### config.mk
export PLATFORM = asap7
export DESIGN_NAME = micro_udp_engine_tx_arb
export DESIGN_NICKNAME = d
export VERILOG_FILES = /design/src/rtl/micro_udp_engine_pkg.sv /design/src/rtl/micro_udp_engine_pkt_cnt.sv /design/src/rtl/micro_udp_engine_tx_arb.sv
export SDC_FILE = /design/constraint.sdc
export NUM_CORES = 1
export LEC_CHECK = 0
export ABC_AREA = 1
export BUFFER_PORTS_ARGS = -buffer_cell BUFx2_ASAP7_75t_R
export CORE_AREA = 1.5 1.5 27.7 27.9
export CORNER = TC
export CTS_CLUSTER_SIZE = 8
export DETAILED_ROUTE_END_ITERATION = 16
export DIE_AREA = 0 0 29.2 29.4
export SLEW_MARGIN = 30
export SYNTH_ARGS = -nofsm -noshare
export SYNTH_HDL_FRONTEND = slang
export SYNTH_SLANG_ARGS = --single-unit
### constraint.sdc
# times in ps, capacitances in fF
create_clock -name clk -period 600 [get_ports clk]
set_input_delay 30 -clock clk [delete_from_list [all_inputs] [get_ports clk]]
set_output_delay 30 -clock clk [all_outputs]
set_load 0.5 [all_outputs]
### src/rtl/micro_udp_engine_pkg.sv
// Shared types for the micro UDP engine: TX arbiter FSM states, source ids and widths.
package micro_udp_engine_pkg;

    localparam int DATA_W  = 256;
    localparam int EMPTY_W = 5;
    localparam int CNT_W   = 32;

    typedef enum logic [1:0] {
        S_IDLE = 2'd0,
        S_ARP  = 2'd1,
        S_UDP  = 2'd2
    } state_e;

    typedef enum logic {
        SRC_ARP = 1'b0,
        SRC_UDP = 1'b1
    } src_e;

endpackage

### src/rtl/micro_udp_engine_pkt_cnt.sv
// Wrapping packet counter; one instance per arbiter source.
module micro_udp_engine_pkt_cnt
    import micro_udp_engine_pkg::*;
#(
    parameter int W = CNT_W
) (
    input  logic         clk,
    input  logic         reset,
    input  logic         en_i,
    output logic [W-1:0] cnt_o
);

    logic [W-1:0] cnt_q;

    always_ff @(posedge clk) begin
        if (reset) begin
            cnt_q <= '0;
        end else if (en_i) begin
            cnt_q <= cnt_q + 1'b1;
        end
    end

    assign cnt_o = cnt_q;

endmodule

### src/rtl/micro_udp_engine_tx_arb.sv
// Packet-granular arbiter merging the ARP and IPv4/UDP frame streams onto the Ethernet TX input.
module micro_udp_engine_tx_arb
    import micro_udp_engine_pkg::*;
#(
    parameter logic ARP_PRIORITY = 1'b1
) (
    input  logic               clk,
    input  logic               reset,
    input  logic [DATA_W-1:0]  arp_tx_data,
    input  logic [EMPTY_W-1:0] arp_tx_empty,
    input  logic               arp_tx_startofpacket,
    input  logic               arp_tx_endofpacket,
    input  logic               arp_tx_valid,
    output logic               arp_tx_ready,
    input  logic [DATA_W-1:0]  udp_tx_data,
    input  logic [EMPTY_W-1:0] udp_tx_empty,
    input  logic               udp_tx_startofpacket,
    input  logic               udp_tx_endofpacket,
    input  logic               udp_tx_valid,
    output logic               udp_tx_ready,
    output logic [DATA_W-1:0]  l4_tx_data,
    output logic [EMPTY_W-1:0] l4_tx_empty,
    output logic               l4_tx_startofpacket,
    output logic               l4_tx_endofpacket,
    output logic               l4_tx_valid,
    input  logic               l4_tx_ready,
    output logic [CNT_W-1:0]   arp_pkt_cnt,
    output logic [CNT_W-1:0]   udp_pkt_cnt,
    output logic               err_no_sop
);

    state_e state_q, state_d;
    src_e   last_q, last_d;
    logic   first_q, first_d;
    logic   err_q, err_d;
    logic   acc, arp_done, udp_done;

    always_ff @(posedge clk) begin
        if (reset) begin
            state_q <= S_IDLE;
            last_q  <= SRC_UDP;
            first_q <= 1'b0;
            err_q   <= 1'b0;
        end else begin
            state_q <= state_d;
            last_q  <= last_d;
            first_q <= first_d;
            err_q   <= err_d;
        end
    end

    always_comb begin
        state_d             = state_q;
        last_d              = last_q;
        first_d             = first_q;
        err_d               = err_q;
        arp_tx_ready        = 1'b0;
        udp_tx_ready        = 1'b0;
        l4_tx_data          = '0;
        l4_tx_empty         = '0;
        l4_tx_startofpacket = 1'b0;
        l4_tx_endofpacket   = 1'b0;
        l4_tx_valid         = 1'b0;
        acc                 = 1'b0;
        arp_done            = 1'b0;
        udp_done            = 1'b0;

        case (state_q)
            S_IDLE: begin
                // ARP takes a tie when it has priority or UDP had the last grant.
                if (arp_tx_valid && (!udp_tx_valid || ARP_PRIORITY || last_q == SRC_UDP)) begin
                    state_d = S_ARP;
                    last_d  = SRC_ARP;
                    first_d = 1'b1;
                end else if (udp_tx_valid) begin
                    state_d = S_UDP;
                    last_d  = SRC_UDP;
                    first_d = 1'b1;
                end
            end
            S_ARP: begin
                l4_tx_data          = arp_tx_data;
                l4_tx_empty         = arp_tx_empty;
                l4_tx_startofpacket = arp_tx_startofpacket;
                l4_tx_endofpacket   = arp_tx_endofpacket;
                l4_tx_valid         = arp_tx_valid;
                arp_tx_ready        = l4_tx_ready;
            end
            S_UDP: begin
                l4_tx_data          = udp_tx_data;
                l4_tx_empty         = udp_tx_empty;
                l4_tx_startofpacket = udp_tx_startofpacket;
                l4_tx_endofpacket   = udp_tx_endofpacket;
                l4_tx_valid         = udp_tx_valid;
                udp_tx_ready        = l4_tx_ready;
            end
            default: state_d = S_IDLE;
        endcase

        acc = (state_q != S_IDLE) && l4_tx_valid && l4_tx_ready;
        if (acc) begin
            first_d = 1'b0;
            // Malformed start is flagged but the beat still goes out.
            if (first_q && !l4_tx_startofpacket) begin
                err_d = 1'b1;
            end
            if (l4_tx_endofpacket) begin
                state_d  = S_IDLE;
                arp_done = (state_q == S_ARP);
                udp_done = (state_q == S_UDP);
            end
        end
    end

    assign err_no_sop = err_q;

    micro_udp_engine_pkt_cnt #(.W(CNT_W)) u_arp_cnt (
        .clk   (clk),
        .reset (reset),
        .en_i  (arp_done),
        .cnt_o (arp_pkt_cnt)
    );

    micro_udp_engine_pkt_cnt #(.W(CNT_W)) u_udp_cnt (
        .clk   (clk),
        .reset (reset),
        .en_i  (udp_done),
        .cnt_o (udp_pkt_cnt)
    );

endmodule

### asap7_excerpts/config.mk
# Excerpt of asap7/config.mk
# The design's config.mk overrides what is set with ?=.
export DONT_USE_CELLS          = *x1p*_ASAP7* *xp*_ASAP7*
export DONT_USE_CELLS          += SDF* ICG*
export IO_PLACER_H             ?= M4
export IO_PLACER_V             ?= M5
export PLACE_DENSITY ?= 0.60
export MIN_ROUTING_LAYER       ?= M2
export MIN_CLK_ROUTING_LAYER   ?= M4
export MAX_ROUTING_LAYER       ?= M7
### asap7_excerpts/tech.lef
# Excerpt of asap7/lef/asap7_tech_1x_201209.lef
LAYER M2
  TYPE ROUTING ;
  DIRECTION HORIZONTAL ;
  WIDTH 0.018 ;
  PITCH 0.045 0.036 ;
END M2
LAYER M3
  TYPE ROUTING ;
  DIRECTION VERTICAL ;
  PITCH 0.036 ;
  WIDTH 0.018 ;
END M3
LAYER M4
  TYPE ROUTING ;
  DIRECTION HORIZONTAL ;
  PITCH 0.048 ;
  WIDTH 0.024 ;
END M4
LAYER M5
  TYPE ROUTING ;
  DIRECTION VERTICAL ;
  PITCH 0.048 ;
  WIDTH 0.024 ;
END M5
LAYER M6
  TYPE ROUTING ;
  DIRECTION HORIZONTAL ;
  PITCH 0.064 ;
  WIDTH 0.032 ;
END M6
LAYER M7
  TYPE ROUTING ;
  DIRECTION VERTICAL ;
  PITCH 0.064 ;
  WIDTH 0.032 ;
  TYPE ROUTING ;
  DIRECTION VERTICAL ;
END M7
# Excerpt of asap7/lef/asap7sc7p5t_28_R_1x_220121a.lef
SITE asap7sc7p5t
  CLASS CORE ;
  SIZE 0.054 BY 0.270 ;
END asap7sc7p5t
### asap7_excerpts/setRC.tcl
# Excerpt of asap7/setRC.tcl
# Resistance in kohm and capacitance in fF, per um of wire. Final timing uses extracted values instead.
set_layer_rc -layer M2 -resistance 4.62311E-02 -capacitance 1.84542E-01
set_layer_rc -layer M3 -resistance 3.63251E-02 -capacitance 1.53955E-01
set_layer_rc -layer M4 -resistance 2.03083E-02 -capacitance 1.89434E-01
set_layer_rc -layer M5 -resistance 1.93005E-02 -capacitance 1.71593E-01
set_layer_rc -layer M6 -resistance 1.18619E-02 -capacitance 1.76146E-01
set_layer_rc -layer M7 -resistance 1.25311E-02 -capacitance 1.47030E-01
set_wire_rc -signal -resistance 3.23151E-02 -capacitance 1.73323E-01
set_wire_rc -clock -resistance 5.13971E-02 -capacitance 1.44549E-01
### asap7_excerpts/cells.lib
/* An excerpt, not the whole library; the values are those that the flow read. Cells: for some kinds
   of gate, the type with the most instances after synthesis. Some cells of the worst setup path
   after layout are included. Some of that path's arcs have their delay table, with only the index
   points near the path's slews and loads. Of an arc's conditions, only those that set its delay on
   the path are kept. Further tables are examples, with their first few index points only. All files
   have the units and conditions of the first. Everything else is left out. */
/* asap7/lib/NLDM/asap7sc7p5t_AO_RVT_TT_nldm_211120.lib.gz */
library (asap7sc7p5t_AO_RVT_TT_nldm_211120) {
  delay_model : table_lookup;
  capacitive_load_unit (1,ff);
  leakage_power_unit : "1pW";
  time_unit : "1ps";
  voltage_unit : "1V";
  input_threshold_pct_fall : 50;
  input_threshold_pct_rise : 50;
  nom_temperature : 25;
  nom_voltage : 0.7;
  output_threshold_pct_fall : 50;
  output_threshold_pct_rise : 50;
  slew_lower_threshold_pct_fall : 10;
  slew_lower_threshold_pct_rise : 10;
  slew_upper_threshold_pct_fall : 90;
  slew_upper_threshold_pct_rise : 90;
  operating_conditions (PVT_0P7V_25C) {
    process : 1;
    temperature : 25;
    voltage : 0.7;
  }
  lu_table_template (delay_template_7x7_x1) {
    variable_1 : input_net_transition;
    variable_2 : total_output_net_capacitance;
  }
  power_lut_template (power_template_7x7_x1) {
    variable_1 : input_transition_time;
    variable_2 : total_output_net_capacitance;
  }
  cell (AO22x1_ASAP7_75t_R) {
    area : 0.13122;
    leakage_power () {
      value : 109.675;
    }
    pin (Y) {
      direction : output;
      function : "(A1 * A2) + (B1 * B2)";
      max_capacitance : 46.08;
      timing () {
        related_pin : "B1";
        timing_sense : positive_unate;
        timing_type : combinational;
        when : "(!A1 * A2 * B2)";
        cell_fall (delay_template_7x7_x1) {
          index_1 ("80, 160, 320");
          index_2 ("1.44, 2.88, 5.76");
          values ( \
            "48.4855, 54.3224, 64.4016", \
            "61.7318, 67.4731, 77.948", \
            "79.9877, 86.4638, 96.9682" \
          );
        }
      }
      internal_power () {
        related_pin : "B2";
        when : "(!A1 * !A2 * B1)";
        rise_power (power_template_7x7_x1) {
          index_1 ("5, 10");
          index_2 ("0.72, 1.44");
          values ( \
            "0.103749, 0.108001", \
            "0.10092, 0.104738" \
          );
        }
      }
    }
    pin (A1) {
      direction : input;
      capacitance : 0.373286;
      rise_capacitance : 0.373286;
      fall_capacitance : 0.372736;
    }
    pin (A2) {
      direction : input;
      capacitance : 0.408576;
      rise_capacitance : 0.404259;
      fall_capacitance : 0.408576;
    }
    pin (B1) {
      direction : input;
      capacitance : 0.396932;
      rise_capacitance : 0.396932;
      fall_capacitance : 0.391589;
    }
    pin (B2) {
      direction : input;
      capacitance : 0.423442;
      rise_capacitance : 0.423442;
      fall_capacitance : 0.423239;
    }
  }
}
/* asap7/lib/NLDM/asap7sc7p5t_INVBUF_RVT_TT_nldm_220122.lib.gz */
library (asap7sc7p5t_INVBUF_RVT_TT_nldm_211120) {
  lu_table_template (delay_template_7x7_x1) {
    variable_1 : input_net_transition;
    variable_2 : total_output_net_capacitance;
  }
  cell (BUFx2_ASAP7_75t_R) {
    area : 0.0729;
    pin (Y) {
      direction : output;
      function : "A";
      max_capacitance : 92.16;
      timing () {
        related_pin : "A";
        timing_sense : positive_unate;
        timing_type : combinational;
        cell_fall (delay_template_7x7_x1) {
          index_1 ("10, 20, 40, 80");
          index_2 ("1.44, 2.88");
          values ( \
            "20.1543, 23.2247", \
            "23.8343, 26.8191", \
            "30.2713, 33.4216", \
            "39.1506, 42.5447" \
          );
        }
      }
    }
    pin (A) {
      direction : input;
      capacitance : 0.534279;
      rise_capacitance : 0.534279;
      fall_capacitance : 0.53423;
    }
  }
  cell (INVx1_ASAP7_75t_R) {
    area : 0.04374;
    leakage_power () {
      value : 51.1588;
    }
    pin (Y) {
      direction : output;
      function : "!A";
      max_capacitance : 46.08;
      timing () {
        related_pin : "A";
        timing_sense : negative_unate;
        timing_type : combinational;
        cell_rise (delay_template_7x7_x1) {
          index_1 ("40, 80");
          index_2 ("2.88, 5.76");
          values ( \
            "28.2361, 39.9619", \
            "38.7407, 54.3196" \
          );
        }
      }
    }
    pin (A) {
      direction : input;
      capacitance : 0.619928;
      rise_capacitance : 0.619928;
      fall_capacitance : 0.619647;
    }
  }
}
/* asap7/lib/NLDM/asap7sc7p5t_SEQ_RVT_TT_nldm_220123.lib */
library (asap7sc7p5t_SEQ_RVT_TT_nldm_220123) {
  lu_table_template (delay_template_7x7) {
    variable_1 : input_net_transition;
    variable_2 : total_output_net_capacitance;
  }
  cell (DFFHQNx1_ASAP7_75t_R) {
    area : 0.2916;
    pin (QN) {
      direction : output;
      function : "IQN";
      max_capacitance : 46.08;
      timing () {
        related_pin : "CLK";
        timing_sense : non_unate;
        timing_type : rising_edge;
        cell_fall (delay_template_7x7) {
          index_1 ("5, 10, 20");
          index_2 ("1.44, 2.88, 5.76");
          values ( \
            "50.6291, 58.9449, 71.3712", \
            "52.3665, 60.6831, 73.1098", \
            "55.6394, 63.9543, 76.3841" \
          );
        }
      }
    }
    pin (CLK) {
      direction : input;
      capacitance : 0.474736;
      rise_capacitance : 0.474467;
      fall_capacitance : 0.474736;
    }
    pin (D) {
      direction : input;
      capacitance : 0.558822;
      rise_capacitance : 0.558822;
      fall_capacitance : 0.555706;
    }
    ff (IQN,IQNN) {
      clocked_on : "CLK";
      next_state : "!D";
    }
  }
}
/* asap7/lib/NLDM/asap7sc7p5t_SIMPLE_RVT_TT_nldm_211120.lib.gz */
library (asap7sc7p5t_SIMPLE_RVT_TT_nldm_211120) {
  lu_table_template (delay_template_7x7_x1) {
    variable_1 : input_net_transition;
    variable_2 : total_output_net_capacitance;
  }
  cell (NAND2x1_ASAP7_75t_R) {
    area : 0.08748;
    leakage_power () {
      value : 91.2355;
    }
    pin (Y) {
      direction : output;
      function : "(!A) + (!B)";
      max_capacitance : 46.08;
    }
    pin (A) {
      direction : input;
      capacitance : 0.990183;
      rise_capacitance : 0.990183;
      fall_capacitance : 0.953971;
    }
    pin (B) {
      direction : input;
      capacitance : 0.990331;
      rise_capacitance : 0.988843;
      fall_capacitance : 0.990331;
    }
  }
  cell (NOR2x1_ASAP7_75t_R) {
    area : 0.08748;
    leakage_power () {
      value : 82.0628;
    }
    pin (Y) {
      direction : output;
      function : "(!A * !B)";
      max_capacitance : 46.08;
      timing () {
        related_pin : "B";
        timing_sense : negative_unate;
        timing_type : combinational;
        cell_fall (delay_template_7x7_x1) {
          index_1 ("40, 80");
          index_2 ("11.52, 23.04, 46.08");
          values ( \
            "55.0684, 92.5107, 166.811", \
            "69.7167, 107.044, 181.205" \
          );
        }
      }
    }
    pin (A) {
      direction : input;
      capacitance : 1.00136;
      rise_capacitance : 0.963743;
      fall_capacitance : 1.00136;
    }
    pin (B) {
      direction : input;
      capacitance : 1.01718;
      rise_capacitance : 1.01718;
      fall_capacitance : 1.01471;
    }
  }
}
Cells and area after synthesis, for the excerpt's cell types
Cells by type: AO22x1 (count 261, total area 34.248 µm²); NOR2x1 (count 146, total area 12.772 µm²); NAND2x1 (count 122, total area 10.673 µm²); INVx1 (count 90, total area 3.937 µm²); DFFHQNx1 (count 68, total area 19.829 µm²); BUFx2 (count 66, total area 4.811 µm²); types not in the excerpt (21) (count 212, total area 24.669 µm²); all cells (count 965, total area 110.939 µm²).

Cell delays on the worst setup path of the routed design
Loads are pin plus wire capacitance. Wire resistance can move a delay away from a plain table lookup.

Path type: register to output. Clock arrival at the launching flip-flop: 55.0 ps.

Arcs: DFFHQNx1 (arc CLK -> QN, transitions rise -> fall, input wire delay 0.0 ps, slew at the input 15.4 ps, fanout 6, load 4.94 fF, arc delay 71.2 ps); INVx1 (arc A -> Y, transitions fall -> rise, input wire delay 0.2 ps, slew at the input 50.4 ps, fanout 5, load 4.57 fF, arc delay 38.3 ps); NOR2x1 (arc B -> Y, transitions rise -> fall, input wire delay 0.3 ps, slew at the input 51.4 ps, fanout 22, load 17.95 fF, arc delay 74.5 ps); BUFx6f (arc A -> Y, transitions fall -> fall, input wire delay 1.5 ps, slew at the input 142.8 ps, fanout 91, load 49.82 fF, arc delay 51.3 ps); AO22x1 (arc B1 -> Y, transitions fall -> fall, input wire delay 58.4 ps, slew at the input 190.0 ps, fanout 1, load 2.33 fF, arc delay 68.5 ps); BUFx2 (arc A -> Y, transitions fall -> fall, input wire delay 0.8 ps, slew at the input 26.2 ps, fanout 1, load 2.57 fF, arc delay 27.9 ps).

Data arrival time: 448.6 ps. Required time: 570.0 ps. Slack: 121.4 ps.

==> flow_summary_export.csv <==
group,metric,value,unit
synth,asyncSetResetFlopFracSynth,0,
routing,drt_drc_violations_left,0,
clock_tree,h_tree_depth_reported_by_cts,3,
synth,synthDistinctLibCells,27,
finish,post_layout_nonfiller_instances,2021,
clock_tree,postCtsResizedCells,0,
critical_path,arrival,449,ps
global_routing,vias_in_the_first_global_route,13320,
pwr,combinationalPowerShare,0.412,
timing,report.final.setup_viol,0,
floorplanning,floorplan.rows,97,
critical_path,cpMaxStageDelayCell,"NOR2x1",
routing,drt-initial-drc-count,275,
routing,route.vias.total,14680,
synth,largest_cells_by_area_after_synthesis,"AO22x1 (31%), DFFHQNx1 (18%), NOR2x1 (12%)",
critical_path,worst_setup_path_startpoint,"state_q[1]",
synth,number_of_flip_flops_and_latches_in_the_synthesized_netlist,68,
timing,rsz0062_at_grt,"no",
timing,slew_viol_final,0,
global_routing,global_route.usage.total,0.1374,
floorplanning,chip_height,29.40,um
timing,maxClockFrequency,2090,MHz
finish,fin_nets,2304,
clock_tree,worstSkewPairLatency,57,ps
critical_path,worst_ep_required_time,570,ps
clock_tree,cts_made_buffers,9,
floorplanning,die_area,858.5,um^2
critical_path,critical_path.cell_chain,"INVx1 > NOR2x1 > BUFx6f > AO22x1 > BUFx2",
routing,m3_wirelength,3754,um
timing,max_slew_margin,0.3721,
synth,synth_commonest_cells,"AO22x1 (261), NOR2x1 (146), NAND2x1 (122), INVx1 (90), DFFHQNx1 (68)",
synth,synthCells,965,
clock_tree,cts_setup_buffers,0,
clock_tree,clock_path_buffers,2,
pwr,power.density_cell_area,2669,nW/um^2
clock_tree,root_buffer,"BUFx8",
routing,detailroute.wirelength.m4,2048,um
floorplanning,die_width,29.20,um
pwr,share_clk_of_total_power,0.303,
flow_run,drv_cap,0,
placed_design,io_buffer_count,861,
finish,n_antenna_cell,0,
critical_path,critical_path_peak_fanout,91,
pwr,vdd.ir_drop.worst,0.001178,V
synth,synth_area,110.9,um^2
synth,seq_area_frac_synth,0.1787,
routing,wl_per_instance,5.105,um
synth,synth_area_per_cell,0.1150,um^2
finish,drive_above_1_share,0.5309,
routing,totalWireLength,10320,um
synth,area_share_of_the_leading_cell_type_in_the_synthesized_netlist,0.3087,
placed_design,routabilityCongestion,0.7468,
routing,first_pass_iteration_count_of_the_detailed_router,4,
routing,detail_route.vias_per_cell,7.264,
floorplanning,core,684.5,um^2
timing,hold_viol,0,
pwr,switching_share,0.2925,
global_routing,grt_overflow_total,0,
pwr,power.net_switching,139.8,uW
placed_design,hpwlAfterDp,9591,um
synth,synth_largest_area_cell,"AO22x1",
timing,timing.setup.tns,0,ps
clock_tree,clk_transition_reported_paths,16,ps
worst_hold_path,min_from,"arp_tx_endofpacket",
clock_tree,clkSinkCount,68,
status,run_status,"finished clean",
critical_path,r2r_start,"state_q[1]",
timing,timing_worst_slew_pin_value,200.9,ps
global_routing,wire_length_of_the_first_global_routing_pass,12790,um
timing,skew,4.063,ps
synth,post-synth-top-count-cell,"AO22x1",
timing,fin_crit,478.6,ps
timing,layout_worst_path_cycle_share,0.7976,
worst_hold_path,hold_class,"primary input to flop",
placed_design,placed_cells_incl_taps,2005,
critical_path,worstSetupPathType,"flop to primary output",
pwr,leakage,150.1,nW
clock_tree,cts_tree,"built",
critical_path,rr_worst_depth,8,
routing,ant_nets,0,
global_routing,grt_start_max_net_pins,92,
finish,syn_to_final_growth,61.41,%
pwr,p_seq_frac,0.285,
floorplanning,effective_utilization_at_floorplan,0.1621,
worst_hold_path,count_of_cells_along_the_worst_hold_path,3,
pwr,p_int,338.0,uW
synth,synth_fp_nets,1496,
routing,m2Wirelength,3119,um
synth,synth-warning-count,1,
clock_tree,postCtsHoldBufs,0,
critical_path,worst_setup_ep_type,"primary output",
critical_path,timing.critical_path.slowest_cell_delay,75,ps
critical_path,crit_path_start_kind,"flop",
synth,synth_flop_cell,"DFFHQNx1",
floorplanning,design.portCount,862,
## kinds of logic (layout without fill, tap and decap cells)
| logic type | count (synthesis) | after routing | share of synthesized area |
|---|---|---|---|
| buffers and inverters | 165 | 978 | 0.08727 |
| AOI/OAI and AO/OA | 368 | 368 | 0.4209 |
| xor gates and xnor gates | 5 | 5 | 0.007228 |
| and+or+nand+nor | 359 | 359 | 0.3058 |
| DFF | 68 | 68 | 0.1787 |
## layer usage
metal / GRT usage / vias up
M3: 0.2179 / 1565
M6: 0.005596 / 8
M1: - / 5049
M7: 0 / -
M5: 0.1024 / 18
M4: 0.1292 / 539
M2: 0.2408 / 7501
## power groups by stage
stage	logic (mW)	clock network, mW	registers, mW
2_1_floorplan	0.0653	0	0.140
4_1_cts	0.198	0.145	0.136
3_3_place_gp	0.196	0	0.141
3_5_place_dp	0.197	0	0.141
5_1_grt	0.205	0.149	0.136
6_report	0.197	0.145	0.136
## state kept, by name, indices dropped and copies added, names as in the netlist
signal,count
err_no_sop,1
first_q,1
state_q,2
u_arp_cnt.cnt_o,32
u_udp_cnt.cnt_o,32
## worst max-delay path: cells and delay by family (launching register included)
| family | cells | cell delay (ps) |
|---|---|---|
| AND/OR/NAND/NOR | 1 | 75 |
| AO/OA/AOI/OAI | 1 | 69 |
| buffers and inverters | 3 | 118 |
| flip-flops | 1 | 71 |
## cells in the final DEF, fill, tap and decap left out, drive strengths merged
| cell | count |
|---|---|
| OR3 | 5 |
| AO22 | 261 |
| BUF | 885 |
| AND3 | 17 |
| OAI21 | 37 |
| OA21 | 14 |
| AOI211 | 6 |
| NAND3 | 3 |
| AO21 | 7 |
| DFFHQN | 68 |
| INV | 93 |
| NOR3 | 29 |
| XOR2 | 5 |
| NAND2 | 124 |
| OR2 | 1 |
| AOI21 | 40 |
| NOR2 | 146 |
| AND4 | 4 |
| AOI22 | 1 |
| OA211 | 2 |
| AND2 | 30 |
## per-stage QoR
step	setup WS [ps]	cell area, um^2	total power [mW]	util	hold WS [ps]
after floorplan	297.0	110.9	0.2058	-	40.35
after global placement	159.2	176.3	0.3366	0.2575	57.89
after detailed placement	155.8	176.3	0.3377	0.2575	58.51
after CTS	136.4	179.1	0.4790	0.2616	12.14
after global routing	112.2	179.1	0.4903	0.2616	12.09
final	121.4	179.1	0.4779	0.2616	13.56
## worst paths after layout
check | to | slack [ps]
worst max-delay path | l4_tx_data[243] | 121
worst max register to register | u_udp_cnt.cnt_o[8] | 150
worst min-delay path | state_q[0] | 14
worst min register to register | u_arp_cnt.cnt_o[5] | 58
## layout make-up
class / count / area, um^2
multi-input combinational: 732 / 81.43
clock buffer: 15 / 2.726
inverter: 92 / 4.082
timing repair buffer: 870 / 63.85
clock inverter: 1 / 0.07290
fill: 3333 / 505.4
sequential: 68 / 19.83
tap: 243 / 7.086
Note: power is estimated with default switching activity, not from simulation.
